$ cat src/rtl/bolme_birimi_pkg.sv
// bolme_birimi_pkg: operation codes, FSM states and sign helper for the RV32M divide unit
package bolme_birimi_pkg;
    localparam logic [1:0] BOLME_DIV  = 2'b00;
    localparam logic [1:0] BOLME_DIVU = 2'b01;
    localparam logic [1:0] BOLME_REM  = 2'b10;
    localparam logic [1:0] BOLME_REMU = 2'b11;
    typedef enum logic [1:0] {
        BOLME_BOSTA   = 2'b00,
        BOLME_HESAPLA = 2'b01,
        BOLME_DUZELT  = 2'b10,
        BOLME_BITTI   = 2'b11
    } bolme_durum_t;
    function automatic logic [31:0] kosullu_eksi(input logic [31:0] x, input logic en);
        return en ? -x : x;
    endfunction
endpackage

$ cat src/rtl/bolme_adimi.sv
// bolme_adimi: one combinational restoring-division step (kalan, bolunen, bolen in; shifted kalan, bolunen with new quotient bit out)
module bolme_adimi #(
    parameter int XLEN = 32
) (
    input  logic [XLEN:0]   kalan,
    input  logic [XLEN-1:0] bolunen,
    input  logic [XLEN-1:0] bolen,
    output logic [XLEN:0]   kalan_n,
    output logic [XLEN-1:0] bolunen_n
);
    logic [XLEN+1:0] kaydir, fark;
    logic            pozitif;
    always_comb begin
        kaydir    = {kalan, bolunen[XLEN-1]};
        fark      = kaydir - {2'b00, bolen};
        pozitif   = ~fark[XLEN+1];
        kalan_n   = pozitif ? fark[XLEN:0] : kaydir[XLEN:0];
        bolunen_n = {bolunen[XLEN-2:0], pozitif};
    end
endmodule

$ cat src/rtl/bolme_birimi.sv
// bolme_birimi: multi-cycle RV32M DIV/DIVU/REM/REMU unit; clk_i/rst_i, durdur_i stall, basla_i+kontrol_i+deger1_i/deger2_i start, sonuc_o/gecerli_o result, mesgul_o busy
module bolme_birimi
    import bolme_birimi_pkg::*;
#(
    parameter int XLEN = 32
) (
    input  logic            clk_i,
    input  logic            rst_i,
    input  logic            durdur_i,
    input  logic            basla_i,
    input  logic [1:0]      kontrol_i,
    input  logic [XLEN-1:0] deger1_i,
    input  logic [XLEN-1:0] deger2_i,
    output logic [XLEN-1:0] sonuc_o,
    output logic            gecerli_o,
    output logic            mesgul_o
);
    bolme_durum_t    durum, durum_n;
    logic [1:0]      kontrol;
    logic [XLEN:0]   kalan, kalan_n;
    logic [XLEN-1:0] bolunen, bolunen_n, bolen;
    logic            bolum_isareti, kalan_isareti;
    logic [4:0]      sayac;
    logic            isaretli, s1, s2, sifir, tasma, ozel;
    logic [XLEN-1:0] ozel_sonuc, bolum, kalan_son;
    bolme_adimi #(.XLEN(XLEN)) u_adim (
        .kalan     (kalan),
        .bolunen   (bolunen),
        .bolen     (bolen),
        .kalan_n   (kalan_n),
        .bolunen_n (bolunen_n)
    );
    always_comb begin
        isaretli   = ~kontrol_i[0];
        s1         = isaretli & deger1_i[XLEN-1];
        s2         = isaretli & deger2_i[XLEN-1];
        sifir      = deger2_i == '0;
        tasma      = isaretli && deger1_i == {1'b1, {(XLEN-1){1'b0}}} && deger2_i == '1;
        ozel       = sifir | tasma;
        ozel_sonuc = sifir ? (kontrol_i[1] ? deger1_i : '1) : (kontrol_i[1] ? '0 : deger1_i);
        bolum      = kosullu_eksi(bolunen, bolum_isareti);
        kalan_son  = kosullu_eksi(kalan[XLEN-1:0], kalan_isareti);
        mesgul_o   = durum != BOLME_BOSTA;
        durum_n    = durum == BOLME_BOSTA   ? (basla_i ? (ozel ? BOLME_BITTI : BOLME_HESAPLA) : BOLME_BOSTA) :
                     durum == BOLME_HESAPLA ? (sayac == 5'd31 ? BOLME_DUZELT : BOLME_HESAPLA) :
                     durum == BOLME_DUZELT  ? BOLME_BITTI : BOLME_BOSTA;
    end
    always_ff @(posedge clk_i) begin
        if (rst_i) begin
            durum         <= BOLME_BOSTA;
            sonuc_o       <= '0;
            gecerli_o     <= 1'b0;
            sayac         <= '0;
            kontrol       <= BOLME_DIV;
            kalan         <= '0;
            bolunen       <= '0;
            bolen         <= '0;
            bolum_isareti <= 1'b0;
            kalan_isareti <= 1'b0;
        end else if (!durdur_i) begin
            durum     <= durum_n;
            // the valid pulse trails the BITTI state by one registered cycle
            gecerli_o <= durum == BOLME_BITTI;
            if (durum == BOLME_BOSTA && basla_i) begin
                kontrol       <= kontrol_i;
                bolunen       <= kosullu_eksi(deger1_i, s1);
                bolen         <= kosullu_eksi(deger2_i, s2);
                bolum_isareti <= s1 ^ s2;
                kalan_isareti <= s1;
                kalan         <= '0;
                sayac         <= '0;
                if (ozel) sonuc_o <= ozel_sonuc;
            end
            if (durum == BOLME_HESAPLA) begin
                kalan   <= kalan_n;
                bolunen <= bolunen_n;
                sayac   <= sayac + 5'd1;
            end
            if (durum == BOLME_DUZELT) sonuc_o <= kontrol[1] ? kalan_son : bolum;
        end
    end
endmodule

$ cat config.mk
export PLATFORM = ihp-sg13g2
export DESIGN_NAME = bolme_birimi
export DESIGN_NICKNAME = d
export VERILOG_FILES = /design/src/rtl/bolme_birimi_pkg.sv /design/src/rtl/bolme_adimi.sv /design/src/rtl/bolme_birimi.sv
export SDC_FILE = /design/constraint.sdc
export NUM_CORES = 1
export LEC_CHECK = 0
export ABC_CLOCK_PERIOD_IN_PS = 2600
export BUFFER_PORTS_ARGS = -buffer_cell sg13g2_buf_2
export CAP_MARGIN = 20
export CORE_AREA = 17 17 292 295
export CTS_BUF_LIST = sg13g2_buf_16
export CTS_CLUSTER_DIAMETER = 30
export CTS_CLUSTER_SIZE = 4
export DETAILED_ROUTE_END_ITERATION = 10
export DIE_AREA = 0 0 309 312
export SLEW_MARGIN = 5
export SYNTH_ARGS = -nofsm -noshare
export SYNTH_HDL_FRONTEND = slang
export SYNTH_SLANG_ARGS = --single-unit
$ cat constraint.sdc
create_clock -name clk_i -period 2.6 [get_ports clk_i]
set_input_delay 0.39 -clock clk_i [delete_from_list [all_inputs] [get_ports clk_i]]
set_output_delay 0.39 -clock clk_i [all_outputs]
set_load 0.01 [all_outputs]
Word level (Yosys, flattened, before mapping)

Cells that the tools add are included.

$add $sub $neg: 6
Equality and inequality tests: 6
Muxes and demuxes: 24
Bitwise operators: 7
Reduce and logical (&&, ||, !) cells: 12

Operators by type and width:

| cell                   | count |
|---|---|
| $mux W32               | 13 |
| $neg A32 Y32           | 4 |
| $mux W33               | 3 |
| $eq A32 B32 Y1 const B | 2 |
| $sub A34 B32 Y34       | 1 |
| $logic_not A32 Y1      | 1 |
| $mux W2                | 6 |
| $mux W5                | 2 |
| $reduce_bool A2 Y1     | 4 |
| $add A5 B1 Y5 const B  | 1 |
| $eq A5 B5 Y1 const B   | 1 |
| $eq A2 B2 Y1 const B   | 2 |
| $reduce_and A2 Y1      | 2 |
| $logic_and A1 B1 Y1    | 3 |
| $not A1 Y1             | 3 |
| $reduce_and A3 Y1      | 1 |
| $and A1 B1 Y1          | 2 |
| $eq A2 B1 Y1 const B   | 1 |
| $logic_not A2 Y1       | 1 |
| $or A1 B1 Y1           | 1 |
| $xor A1 B1 Y1          | 1 |

Register bits after elaboration: 141
Bits of input ports: 70
Output and inout bits: 34
Word-level logic and storage cells: 65

Logic depth before layout (Yosys ltp)

Gate-level depths: netlist (run 1).

Depth in word-level cells: 7
Depth in mapped cells: 19
Depth with buffers taken out: 12

Hierarchy

Synthesis (run 1) repeated with hierarchy kept, for this count alone.

Cell total of the unflattened synthesis: 1700
Area, all modules: 22400.9 µm²

Modules (own cells, without submodules):

| module       | times used | cells each | area each (µm²) | sequential area each (µm²) |
|---|---|---|---|---|
| bolme_birimi | 1          | 1306       | 18260.7         | 6858.4 |
| bolme_adimi  | 1          | 394        | 4140.2          | 0.0 |

Worst setup path before layout (run 1)

No wires, ideal clock.

Path type: input-to-reg
From: in deger1_i[1]
To: reg sonuc_o[18]
Setup time: 0.117 ns
Arrival time: 2.348 ns
Required time: 2.483 ns
Setup slack: 0.135 ns
Stages on the path: 17
Buffers on the path: 6
Cell sequence: buf_4 or4_1 buf_4 nor4_2 nand4_1 buf_2 or4_1 buf_4 nor4_2 nand2b_2 or2_1 nor3_2 nor2_1 buf_8 buf_8 a21o_1 and2_1

Word-level cells in the longest chain between the ends: 6

RTL lines:

| item                                | line               | text |
|---|---|---|
| start, declared                     | bolme_birimi.sv:12 | `input logic [XLEN-1:0] deger1_i,` |
| $eq A32 B32 Y1                      | bolme_birimi.sv:38 | `tasma = isaretli && deger1_i == {1'b1, {(XLEN-1){1'b0}}} && deger2_i == '1;` |
| $logic_and A1 B1 Y1 (2 in series)   | bolme_birimi.sv:38 |  |
| $or A1 B1 Y1                        | bolme_birimi.sv:39 | `ozel = sifir \| tasma;` |
| $reduce_bool A2 Y1 (no source line) | --                 |  |
| $reduce_and A3 Y1 (no source line)  | --                 |  |
| end signal, assigned                | bolme_birimi.sv:72 | `if (ozel) sonuc_o <= ozel_sonuc;` |
| end signal, assigned                | bolme_birimi.sv:79 | `if (durum == BOLME_DUZELT) sonuc_o <= kontrol[1] ? kalan_son : bolum;` |
| end, declared                       | bolme_birimi.sv:14 | `output logic [XLEN-1:0] sonuc_o,` |

No other way between the ends.
A chain may end at the register's enable or synchronous reset.

Final worst setup path (run 1)

From: reg kalan[1]
To: reg sonuc_o[31]

Word-level cells in the longest chain between the ends: 4

RTL lines:

| item                   | line                   | text |
|---|---|---|
| start, declared        | bolme_birimi.sv:20     | `logic [XLEN:0] kalan, kalan_n;` |
| start signal, assigned | bolme_birimi.sv:75     | `kalan <= kalan_n;` |
| $neg A32 Y32           | bolme_birimi_pkg.sv:14 | `return en ? -x : x;` |
| $mux W32               | bolme_birimi_pkg.sv:14 |  |
| $mux W32 (2 in series) | bolme_birimi.sv:79     |  |

No other way between the ends.

==> results.py, run 1 <==
metrics = {
    "status": {
        "status": "finished with violations",
        "violations": "max-fanout violations",
    },
    "clock_network": {
        "htreeDepth": 5,
        "clock_latency_ns": 0.30,
        "cts_tree": "done",
        "holdBufCountCts": 0,
        "cts.clk_slew.worst_paths_ns": 0.02,
        "clockBufferDepth": 3,
        "cts_sinks": 140,
        "root_buffer": "buf_16",
        "cts_made_buffers": 49,
    },
    "grt": {
        "grt_use_total_pct": 7.29,
        "first_global_vias": 12113,
        "grt_overflow": 0,
        "grt_max_degree": 17,
        "grt_pass1_wl_um": 82800,
        "antenna_found_initial": 0,
    },
    "drt": {
        "dr.pass1.iters": 5,
        "drc": 0,
        "wl_metal4_um": 3980,
        "drt-metal2-wl_um": 27700,
        "avgRoutedWirePerCell_um": 27.2,
        "viasPerCell": 6.25,
        "antenna_left": 0,
        "drtIter0Drc": 790,
        "via_count": 12576,
        "drt_wl_total_um": 54800,
        "wl_metal3_um": 23000,
    },
    "timing": {
        "maxSlewHeadroom_pct": 84.6,
        "period_share_pct": 93.9,
        "hold_slack_ns": 0.291,
        "fin_tns_setup_ns": 0,
        "skew_ns": 0.0174,
        "worstMarginPinSlew_ns": 0.386,
        "rsz0062_at_grt": "false",
        "drv_fanout": 1,
        "setup-violations-final": 0,
        "fmax_mhz": 409,
        "drv_slew": 0,
        "fin_crit_ns": 2.44,
        "hold_viol_final": 0,
    },
    "layout": {
        "drive_above_1_share_pct": 10.1,
        "layout_commonest_cell": "nor2_1",
        "diodes": 0,
        "nFillCells": 4973,
        "most-common-layout-cells": "nor2_1 (246), a21oi_1 (175), buf_1 (160)",
        "nets": 2072,
        "area_delta_synth_final_pct": 15.6,
    },
    "yosys": {
        "netlist_area_um2": 22400,
        "yosysSeqAreaShare_pct": 30.6,
        "synth-seq-cells": 140,
        "avgSynthCellArea_um2": 12.6,
        "yosys_warnings": 1,
        "synthCells": 1785,
        "synth_cell_types": 36,
    },
    "setup_path": {
        "crit_arrival_ns": 2.59,
        "startpoint_type": "flop",
        "worstPathMaxFanout": 7,
        "endpoint_kind": "flop",
        "critical_path_class": "reg -> reg",
        "critPathRequiredTime_ns": 2.74,
    },
    "die": {
        "die_h_um": 312,
        "die_area_um2": 96400,
        "taps": 0,
        "placementRows": 73,
        "core_um2": 75800,
        "dieWidth_um": 309,
        "initial_core_util_pct": 29.6,
        "ioPinCount": 104,
    },
    "worst_hold_path": {
        "hold_class": "in -> reg",
    },
    "placed_design": {
        "port_buffers": 103,
        "hpwlAfterDp_um": 44300,
        "place_congestion": 0.487,
    },
    "run": {
        "drv_cap": 0,
    },
    "power": {
        "p_leak_nw": 3240,
        "ir_drop_v": 0.00793,
        "powerDensity_nw_per_um2": 293,
    },
}
-- cell type report --
cell class / instances / area [um^2] / area share [%]
clock buffer: 49 / 2220 / 8.58
timing repair buffer: 285 / 2390 / 9.21
inverter: 61 / 332 / 1.28
multi-input combinational: 1325 / 13000 / 50.3
clock inverter: 12 / 65.3 / 0.252
sequential: 140 / 6860 / 26.5
tie: 140 / 1020 / 3.92
-- where the power goes --
part / switching [mW] / total, mW / internal, mW
clock network: 0.981 / 3.72 / 2.74
registers: 0.0714 / 3.09 / 3.02
logic: 0.480 / 0.786 / 0.306
-- Yosys cell counts --
cell,number,area [um^2]
nor3_1,102,925
nand2b_2,1,14.5
nand4_1,24,261
a21o_1,11,140
and4_1,5,72.6
nor2_2,14,152
tiehi,1,7.26
or3_1,7,88.9
nor2_1,246,1790
a22oi_1,8,86.8
buf_8,11,259
buf_2,19,172
or2_1,17,154
xnor2_1,116,1680
buf_1,215,1560
a21oi_1,175,1590
o21ai_1,158,1430
and2_1,14,127
nor3_2,5,81.6
nor4_2,6,131
buf_16,1,45.4
nand3_1,13,118
nand2_1,156,1130
nor4_1,25,272
a21oi_2,1,14.5
and3_1,1,12.7
nand3b_1,14,178
xor2_1,67,973
a221oi_1,39,566
buf_4,12,174
inv_1,61,332
nand2b_1,45,408
or4_1,13,189
nor2b_1,37,336
dfrbpq_1,140,6860
mux2_1,5,90.7
-- cell families (layout without fill, tap and decap cells) --
logic type | count (synthesis) | after routing | share of synthesized area (%)
AO/OA/AOI/OAI | 392 | 392 | 17.1
XOR/XNOR | 183 | 183 | 11.8
buffers and inverters | 319 | 407 | 11.3
flip-flops | 140 | 140 | 30.6
multiplexers | 5 | 5 | 0.405
other | 1 | 140 | 0.0324
AND/OR/NAND/NOR | 745 | 745 | 28.7
-- what timing repair did --
action / CTS / global route
setup endpoints to repair: 0 / 14
hold endpoints to repair: 0 / 0
setup buffers: 0 / 4
resized for setup: 0 / 3
-- sequential cells by signal, indices dropped and copies added, names as in the netlist --
name / count
sonuc_o: 32
bolum_isareti: 1
bolen: 32
kalan_isareti: 1
sayac: 5
kontrol: 1
bolunen: 32
gecerli_o: 1
durum: 2
kalan: 33
-- final timing paths --
path                                          startpoint                  endpoint  slack [ns]  cells after the start
worst max-delay path               kalan[1]$_SDFFE_PP0P_  sonuc_o[31]$_SDFFE_PP0P_        0.16                     12
worst min-delay path                        kontrol_i[1]   kontrol[1]$_SDFFE_PP0P_        0.29                      3
worst max register to register     kalan[1]$_SDFFE_PP0P_  sonuc_o[31]$_SDFFE_PP0P_        0.16                     12
worst min register to register  sonuc_o[22]$_SDFFE_PP0P_  sonuc_o[22]$_SDFFE_PP0P_        0.30                      2
-- critical path: stages (launching register included) --
cell,delay (ns)
dfrbpq_1,0.23
or4_1,0.29
or4_1,0.23
nor4_1,0.29
nand4_1,0.23
or4_1,0.23
or2_1,0.18
nor3_1,0.12
nor2_1,0.06
xnor2_1,0.13
a21oi_1,0.12
nor3_2,0.06
nor3_1,0.13
-- stage by stage --
stage	cells	worst slack [ns]	utilization, %	power [mW]	area [um^2]
after floorplan	1924	0.135	-	3.68	23400
after global placement	1947	0.0528	31.1	3.86	23600
after detailed placement	1947	0.0106	31.1	3.87	23600
after CTS	2008	0.186	34.1	7.62	25900
after global routing	2012	0.00322	34.2	7.85	25900
final	2012	0.158	34.2	7.60	25900
-- metal layers --
metal / GRT usage (%) / vias up / part of all wire, %
Metal5: 0 / - / 0.13
Metal2: 17.7 / 5771 / 51
Metal4: 0.933 / 6 / 7.3
Metal1: - / 6305 / -
Metal3: 11.2 / 494 / 42
Power figures use the tool's default switching activity.
==> run 2, diff against run 1 <==
--- a/config.mk
+++ b/config.mk
@@ -8,12 +8,12 @@
 export ABC_CLOCK_PERIOD_IN_PS = 2600
 export BUFFER_PORTS_ARGS = -buffer_cell sg13g2_buf_2
 export CAP_MARGIN = 20
-export CORE_AREA = 17 17 292 295
+export CORE_AREA = 17 17 261 264
 export CTS_BUF_LIST = sg13g2_buf_16
 export CTS_CLUSTER_DIAMETER = 30
 export CTS_CLUSTER_SIZE = 4
 export DETAILED_ROUTE_END_ITERATION = 10
-export DIE_AREA = 0 0 309 312
+export DIE_AREA = 0 0 278 281
 export SLEW_MARGIN = 5
 export SYNTH_ARGS = -nofsm -noshare
 export SYNTH_HDL_FRONTEND = slang
==> run 2 against run 1 <==
Highest routed layer unchanged. Die area down 19%. Final cell count grew 0.40%. Sequential share of layout area fell by 0.20 points. Clock skew shrank 0.012 ns. Flip-flop and latch count unchanged. Non-clock buffer count up 8. The run still ends with max-fanout violations unresolved. Register-to-register slack better by 0.04 ns. Utilization grew 10 points. Sequential power about the same. Clock power increased by 1%. Setup slack gained 0.040 ns. Critical path type unchanged.
==> results.py, run 2 (synthesized netlist as in run 1, its figures left out) <==
metrics = {
    "status": {
        "status": "finished with violations",
        "violations": "max-fanout violations",
    },
    "setup_path": {
        "crit_arrival_ns": 2.56,
        "reg2reg_depth": 15,
        "worstPathMaxFanout": 8,
        "endpoint": "kalan[27]$_SDFFE_PP0P_",
        "critPathRequiredTime_ns": 2.76,
        "critical_path.top_delay_family": "simple AND/OR/NAND/NOR gates",
        "critical_path_class": "reg -> reg",
        "rr_startpoint": "bolunen[31]$_SDFFE_PP0P_",
        "timing.reg2reg.setup_slack_ns": 0.20,
        "crit_chain": "nand2b_1 -> a221oi_1 -> buf_2 -> o21ai_1 -> and4_1 -> or3_1 -> a22oi_1 -> a21oi_1 -> nor4_1 -> or4_1 -> buf_8 -> buf_1 -> nand2_1 -> xor2_1 -> o21ai_1",
        "startpoint_type": "flop",
        "worst-path-buf-inv": 3,
        "crit_start": "bolunen[31]$_SDFFE_PP0P_",
        "crit_path_frequent_cell": "o21ai_1",
        "crit_cells": 15,
        "crit_slowest_cell": "dfrbpq_1",
        "endpoint_kind": "flop",
        "rr_endpoint": "kalan[27]$_SDFFE_PP0P_",
        "cpPeakStageDelay_ns": 0.21,
    },
    "grt": {
        "grt_overflow": 0,
        "grt_use_total_pct": 8.97,
        "first_global_vias": 12019,
        "antenna_found_initial": 0,
        "grt_pass1_wl_um": 82500,
        "grt_max_degree": 17,
    },
    "timing": {
        "drv_slew": 0,
        "hold_viol_final": 0,
        "worstMarginPinSlew_ns": 0.467,
        "setup-violations-final": 0,
        "fin_tns_setup_ns": 0,
        "fin_crit_ns": 2.40,
        "maxSlewHeadroom_pct": 81.4,
        "skew_ns": 0.00547,
        "hold_slack_ns": 0.285,
        "rsz0062_at_grt": "false",
        "period_share_pct": 92.4,
        "drv_fanout": 1,
        "fmax_mhz": 416,
    },
    "run": {
        "drv_cap": 0,
    },
    "layout": {
        "largest_reg_flops": 33,
        "diodes": 0,
        "area_delta_synth_final_pct": 16.4,
        "largest-register": "kalan",
        "drive_above_1_share_pct": 10.4,
        "nets": 2080,
        "most-common-layout-cells": "nor2_1 (246), a21oi_1 (175), buf_1 (161)",
        "layout_commonest_cell": "nor2_1",
    },
    "power": {
        "pwr-share-seq_pct": 40.5,
        "ir_drop_v": 0.00368,
        "power.share.clock_pct": 49.2,
        "pwr-share-comb_pct": 10.3,
        "p_int_mw": 6.07,
        "powerDensity_nw_per_um2": 292,
        "p_leak_nw": 2180,
        "p_sw_mw": 1.57,
        "netSwitchingFraction_pct": 20.5,
    },
    "clock_network": {
        "cts_made_buffers": 49,
        "cts_tree": "done",
        "root_buffer": "buf_16",
        "cts_sinks": 140,
        "cts.clk_slew.worst_paths_ns": 0.02,
        "clockBufferDepth": 3,
        "htreeDepth": 5,
        "clock_latency_ns": 0.29,
    },
    "die": {
        "dieWidth_um": 278,
        "ioPinCount": 104,
        "initial_core_util_pct": 38.1,
        "placementRows": 64,
        "core_um2": 58900,
        "die_area_um2": 78100,
        "die_h_um": 281,
        "taps": 0,
    },
    "placed_design": {
        "place_congestion": 0.502,
        "hpwlAfterDp_um": 43800,
        "port_buffers": 103,
    },
    "drt": {
        "dr.max_layer_used": "Metal5",
        "drtIter0Drc": 945,
        "drt_wl_total_um": 54100,
        "viasPerCell": 6.20,
        "drt-metal2-wl_um": 28200,
        "drc": 0,
        "antenna_left": 0,
        "wl_metal4_um": 3370,
        "wl_metal3_um": 22500,
        "avgRoutedWirePerCell_um": 26.8,
        "via_count": 12526,
        "dr.pass1.iters": 5,
    },
    "worst_hold_path": {
        "hold_class": "reg -> reg",
    },
}
## run 2: worst min path at each step
stage / start / slack [ns] / cells after the start / endpoint
after CTS: kalan[29]$_SDFFE_PP0P_ / 0.29 / 2 / kalan[29]$_SDFFE_PP0P_
after detailed placement: kalan[29]$_SDFFE_PP0P_ / 0.28 / 2 / kalan[29]$_SDFFE_PP0P_
after global routing: kontrol_i[1] / 0.29 / 3 / kontrol[1]$_SDFFE_PP0P_
after global placement: kalan[29]$_SDFFE_PP0P_ / 0.28 / 2 / kalan[29]$_SDFFE_PP0P_
final: kalan[29]$_SDFFE_PP0P_ / 0.29 / 2 / kalan[29]$_SDFFE_PP0P_
after floorplan: kalan[29]$_SDFFE_PP0P_ / 0.26 / 2 / kalan[29]$_SDFFE_PP0P_
## run 2: metrics by stage
stage                     area [um^2]  setup slack [ns]  cells  util (%)  power [mW]
after floorplan                 23400             0.135   1924         -        3.68
after global placement          23800             0.120   1958      40.4        3.87
after detailed placement        23800            0.0651   1958      40.4        3.88
after CTS                       26100             0.145   2019      44.3        7.64
after global routing            26100          0.000433   2020      44.3        7.87
final                           26100             0.197   2020      44.3        7.64
## run 2: power by group through the flow
stage	logic (mW)	clock network [mW]	registers, mW
4_1_cts	0.776	3.78	3.09
3_5_place_dp	0.768	0	3.11
3_3_place_gp	0.758	0	3.11
6_report	0.787	3.76	3.09
2_1_floorplan	0.634	0	3.05
5_1_grt	0.875	3.89	3.10
## run 2: area by class of cell
cell class / count / area, um^2
inverter: 61 / 332
clock inverter: 12 / 65.3
timing repair buffer: 293 / 2580
clock buffer: 49 / 2220
fill: 3712 / 32800
sequential: 140 / 6860
tie: 140 / 1020
multi-input combinational: 1325 / 13000
## run 2: tightest hold or removal path: stages, from the launching register on
cell	delay, ns
dfrbpq_1	0.17
nand2_1	0.04
o21ai_1	0.04
## run 2: metal layers
layer,GRT usage [%],vias to the layer above
Metal5,0,-
Metal1,-,6315
Metal2,22.6,5711
Metal3,13.7,486
Metal4,0.498,14
## run 2: repair_timing
action	4_1_cts	5_1_grt
gates resized for setup	0	2
setup endpoints to repair	0	12
hold buffers	0	0
setup buffers	0	1
==> run 3, diff against run 2 <==
--- a/config.mk
+++ b/config.mk
@@ -14,7 +14,9 @@
 export CTS_CLUSTER_SIZE = 4
 export DETAILED_ROUTE_END_ITERATION = 10
 export DIE_AREA = 0 0 278 281
+export GPL_ROUTABILITY_DRIVEN = 0
 export SLEW_MARGIN = 5
 export SYNTH_ARGS = -nofsm -noshare
 export SYNTH_HDL_FRONTEND = slang
+export SYNTH_HIERARCHICAL = 1
 export SYNTH_SLANG_ARGS = --single-unit
==> run 3 against run 2 <==
The run still ends with max-fanout violations unresolved. Sequential share of layout area is 0.20 points lower. Utilization is 0.41 points higher. Clock skew is 0.00083 ns lower. Die area stayed put. Setup slack worse by 0.17 ns. Via count is 0.71% higher. Register-to-register slack worse by 0.17 ns. Global-route usage is 0.20 points higher. Maximum frequency is 6.5% lower. Synthesized cell count is 4.8% lower.
==> results.py, run 3 <==
metrics = {
    "yosys": {
        "yosys-mux-area-fraction_pct": 0.648,
        "synthFlopType": "dfrbpq_1",
        "synthXorXnorAreaFrac_pct": 11.6,
        "yosysSeqAreaShare_pct": 30.6,
        "synth.most_common_cell": "nor2_1",
        "yosysTopAreaCellShare_pct": 30.6,
        "synth_cell_types": 39,
        "synth-compound-area-share_pct": 18.9,
        "synthCells": 1700,
        "synth-seq-cells": 140,
        "synth_common_cells": "nor2_1 (211), o21ai_1 (185), a21oi_1 (159)",
        "ys_top_cells_by_area": "dfrbpq_1 (31%), o21ai_1 (7.5%), nor2_1 (6.8%), xnor2_1 (6.7%), a21oi_1 (6.4%)",
        "synth_top_cell_by_area": "dfrbpq_1",
        "avgSynthCellArea_um2": 13.2,
        "yosys_warnings": 4,
        "yosys.area_share.simple_pct": 28.4,
        "synth_comb_area_leader": "simple AND/OR/NAND/NOR gates",
        "netlist_area_um2": 22400,
    },
    "setup_path": {
        "critPathRequiredTime_ns": 2.76,
        "crit_arrival_ns": 2.73,
        "rr_endpoint": "kalan[22]$_SDFFE_PP0P_",
        "endpoint_kind": "flop",
        "startpoint_type": "flop",
        "rr_startpoint": "bolen[15]$_SDFFE_PP0P_",
        "crit_chain": "buf_1 -> nor2b_2 -> a221oi_1 -> nand4_1 -> a221oi_1 -> buf_1 -> nand2b_1 -> nand3_1 -> a221oi_1 -> o21ai_1 -> and2_2 -> a221oi_1 -> buf_4 -> buf_2 -> nor2_2 -> xnor2_1 -> a22oi_1 -> nor2_1",
        "critical_path_class": "reg -> reg",
        "reg2reg_depth": 18,
        "cpPeakStageDelay_ns": 0.25,
        "worstPathMaxFanout": 7,
        "timing.reg2reg.setup_slack_ns": 0.03,
        "crit_path_frequent_cell": "a221oi_1",
        "crit_slowest_cell": "a221oi_1",
    },
    "placed_design": {
        "hpwlAfterDp_um": 44400,
        "port_buffers": 103,
    },
    "die": {
        "die_h_um": 281,
        "dieWidth_um": 278,
        "initial_core_util_pct": 38.1,
        "die_area_um2": 78100,
        "core_um2": 58900,
        "ioPinCount": 104,
        "taps": 0,
        "placementRows": 64,
    },
    "timing": {
        "skew_ns": 0.00464,
        "fmax_mhz": 389,
        "rsz0062_at_grt": "true",
        "drv_fanout": 1,
        "drv_slew": 0,
        "maxSlewHeadroom_pct": 81.4,
        "fin_crit_ns": 2.57,
        "period_share_pct": 98.8,
        "setup-violations-final": 0,
        "hold_viol_final": 0,
        "worstMarginPinSlew_ns": 0.466,
    },
    "power": {
        "power.total_mw": 7.65,
        "powerDensity_nw_per_um2": 290,
        "p_leak_nw": 2160,
        "ir_drop_v": 0.00625,
    },
    "layout": {
        "nFillCells": 3678,
        "diodes": 0,
        "area_delta_synth_final_pct": 17.6,
        "largest-register": "kalan",
        "nets": 2077,
        "most-common-layout-cells": "nor2_1 (211), o21ai_1 (185), buf_1 (176)",
        "drive_above_1_share_pct": 11.7,
        "layout_commonest_cell": "nor2_1",
        "utilization_pct": 44.8,
        "largest_reg_flops": 33,
    },
    "drt": {
        "drt-metal2-wl_um": 27200,
        "antenna_left": 0,
        "wl_metal3_um": 25600,
        "drt_wl_total_um": 55600,
        "avgRoutedWirePerCell_um": 27.6,
        "viasPerCell": 6.25,
        "drc": 0,
        "wl_metal4_um": 2840,
        "via_count": 12615,
        "drtIter0Drc": 744,
        "dr.pass1.iters": 5,
    },
    "grt": {
        "grt_overflow": 0,
        "grt_pass1_wl_um": 85000,
        "grt_use_total_pct": 9.17,
        "first_global_vias": 12356,
        "antenna_found_initial": 0,
        "grt_max_degree": 17,
    },
    "clock_network": {
        "root_buffer": "buf_16",
        "cts_tree": "done",
        "clockBufferDepth": 3,
        "cts.clk_slew.worst_paths_ns": 0.02,
        "cts_made_buffers": 49,
        "cts_sinks": 140,
        "clock_latency_ns": 0.29,
        "holdBufCountCts": 0,
        "htreeDepth": 5,
    },
    "run": {
        "drv_cap": 0,
    },
    "status": {
        "status": "finished with violations",
        "violations": "max-fanout violations",
    },
    "worst_hold_path": {
        "min_from": "sonuc_o[7]$_SDFFE_PP0P_",
        "hold_class": "reg -> reg",
        "worstHoldPathCells": 2,
        "min_to": "sonuc_o[7]$_SDFFE_PP0P_",
    },
}
## run 3: cell count changes after synthesis, sizes merged, moves of 7 or more
cell / change
nand2: -33
a22oi: +32
xor2: +9
xnor2: -13
nor3: -23
a21oi: -15
buf: -79
and3: +7
a221oi: -7
nand3: +13
o21ai: +27
nor2: -21
## run 3: per-layer routing
metal   global-route usage, %  part of all wire, %
Metal5                      0                0.020
Metal4                  0.347                  5.1
Metal3                   15.3                   46
Metal2                   21.6                   49
## run 3: kinds of logic (layout without fill, tap and decap cells)
family / Yosys count / after routing
simple gates: 705 / 705
compound gates: 433 / 433
buf+inv: 234 / 412
xor+xnor: 179 / 179
flops: 140 / 140
mux: 8 / 8
other cells: 1 / 140
## run 3: stage by stage
stage / hold WS (ns) / setup TNS, ns / std cells / instance area (um^2) / setup slack (ns)
floorplan: 0.276 / 0 / 1839 / 23400 / 0.383
global placement: 0.295 / 0 / 1930 / 23700 / 0.0310
detailed placement: 0.300 / -0.284 / 1930 / 23700 / -0.0564
CTS: 0.279 / 0 / 2002 / 26100 / 0.00160
global route: 0.296 / -2.47 / 2017 / 26400 / -0.122
finish: 0.300 / 0 / 2017 / 26400 / 0.0307
## run 3: layout make-up
cell class	instances	area, um^2	area share (%)
multi-input cells	1325	13400	50.7
flip-flops and latches	140	6870	26.1
repair buffers	296	2510	9.51
clock buffers	49	2220	8.43
tie cells	140	1020	3.86
inverters	55	305	1.16
clock inverters	12	65.3	0.248
## run 3: how the worst max path moves through the flow
stage	cells after the start	slack, ns	endpoint	startpoint
after floorplan	19	0.38	bolunen[0]$_SDFFE_PP0P_	kalan[22]$_SDFFE_PP0P_
after global placement	17	0.03	bolunen[0]$_SDFFE_PP0P_	bolen[15]$_SDFFE_PP0P_
after detailed placement	16	-0.06	kalan[30]$_SDFFE_PP0P_	bolen[15]$_SDFFE_PP0P_
after CTS	16	0.002	kalan[1]$_SDFFE_PP0P_	bolen[15]$_SDFFE_PP0P_
after global routing	18	-0.12	kalan[22]$_SDFFE_PP0P_	bolen[15]$_SDFFE_PP0P_
final	18	0.03	kalan[22]$_SDFFE_PP0P_	bolen[15]$_SDFFE_PP0P_
## run 3: what timing repair did
item	4_1_cts	5_1_grt
pin swaps	2	20
setup endpoints to repair	16	33
setup buffers	11	20
endpoints found under the hold margin	0	0
gates resized for setup	3	23
gates cloned	0	0
## run 3: critical path, delay by kind of cell, from the launching register on
family / cells / cell delay, ns
compound gates: 6 / 0.98
xor+xnor: 1 / 0.09
buf+inv: 4 / 0.51
flops: 1 / 0.22
simple gates: 7 / 0.66
## run 3: power breakdown
part	internal [mW]	switching (mW)	total, mW
registers	3.02	0.0804	3.10
logic	0.310	0.490	0.800
clock network	2.74	1.00	3.74
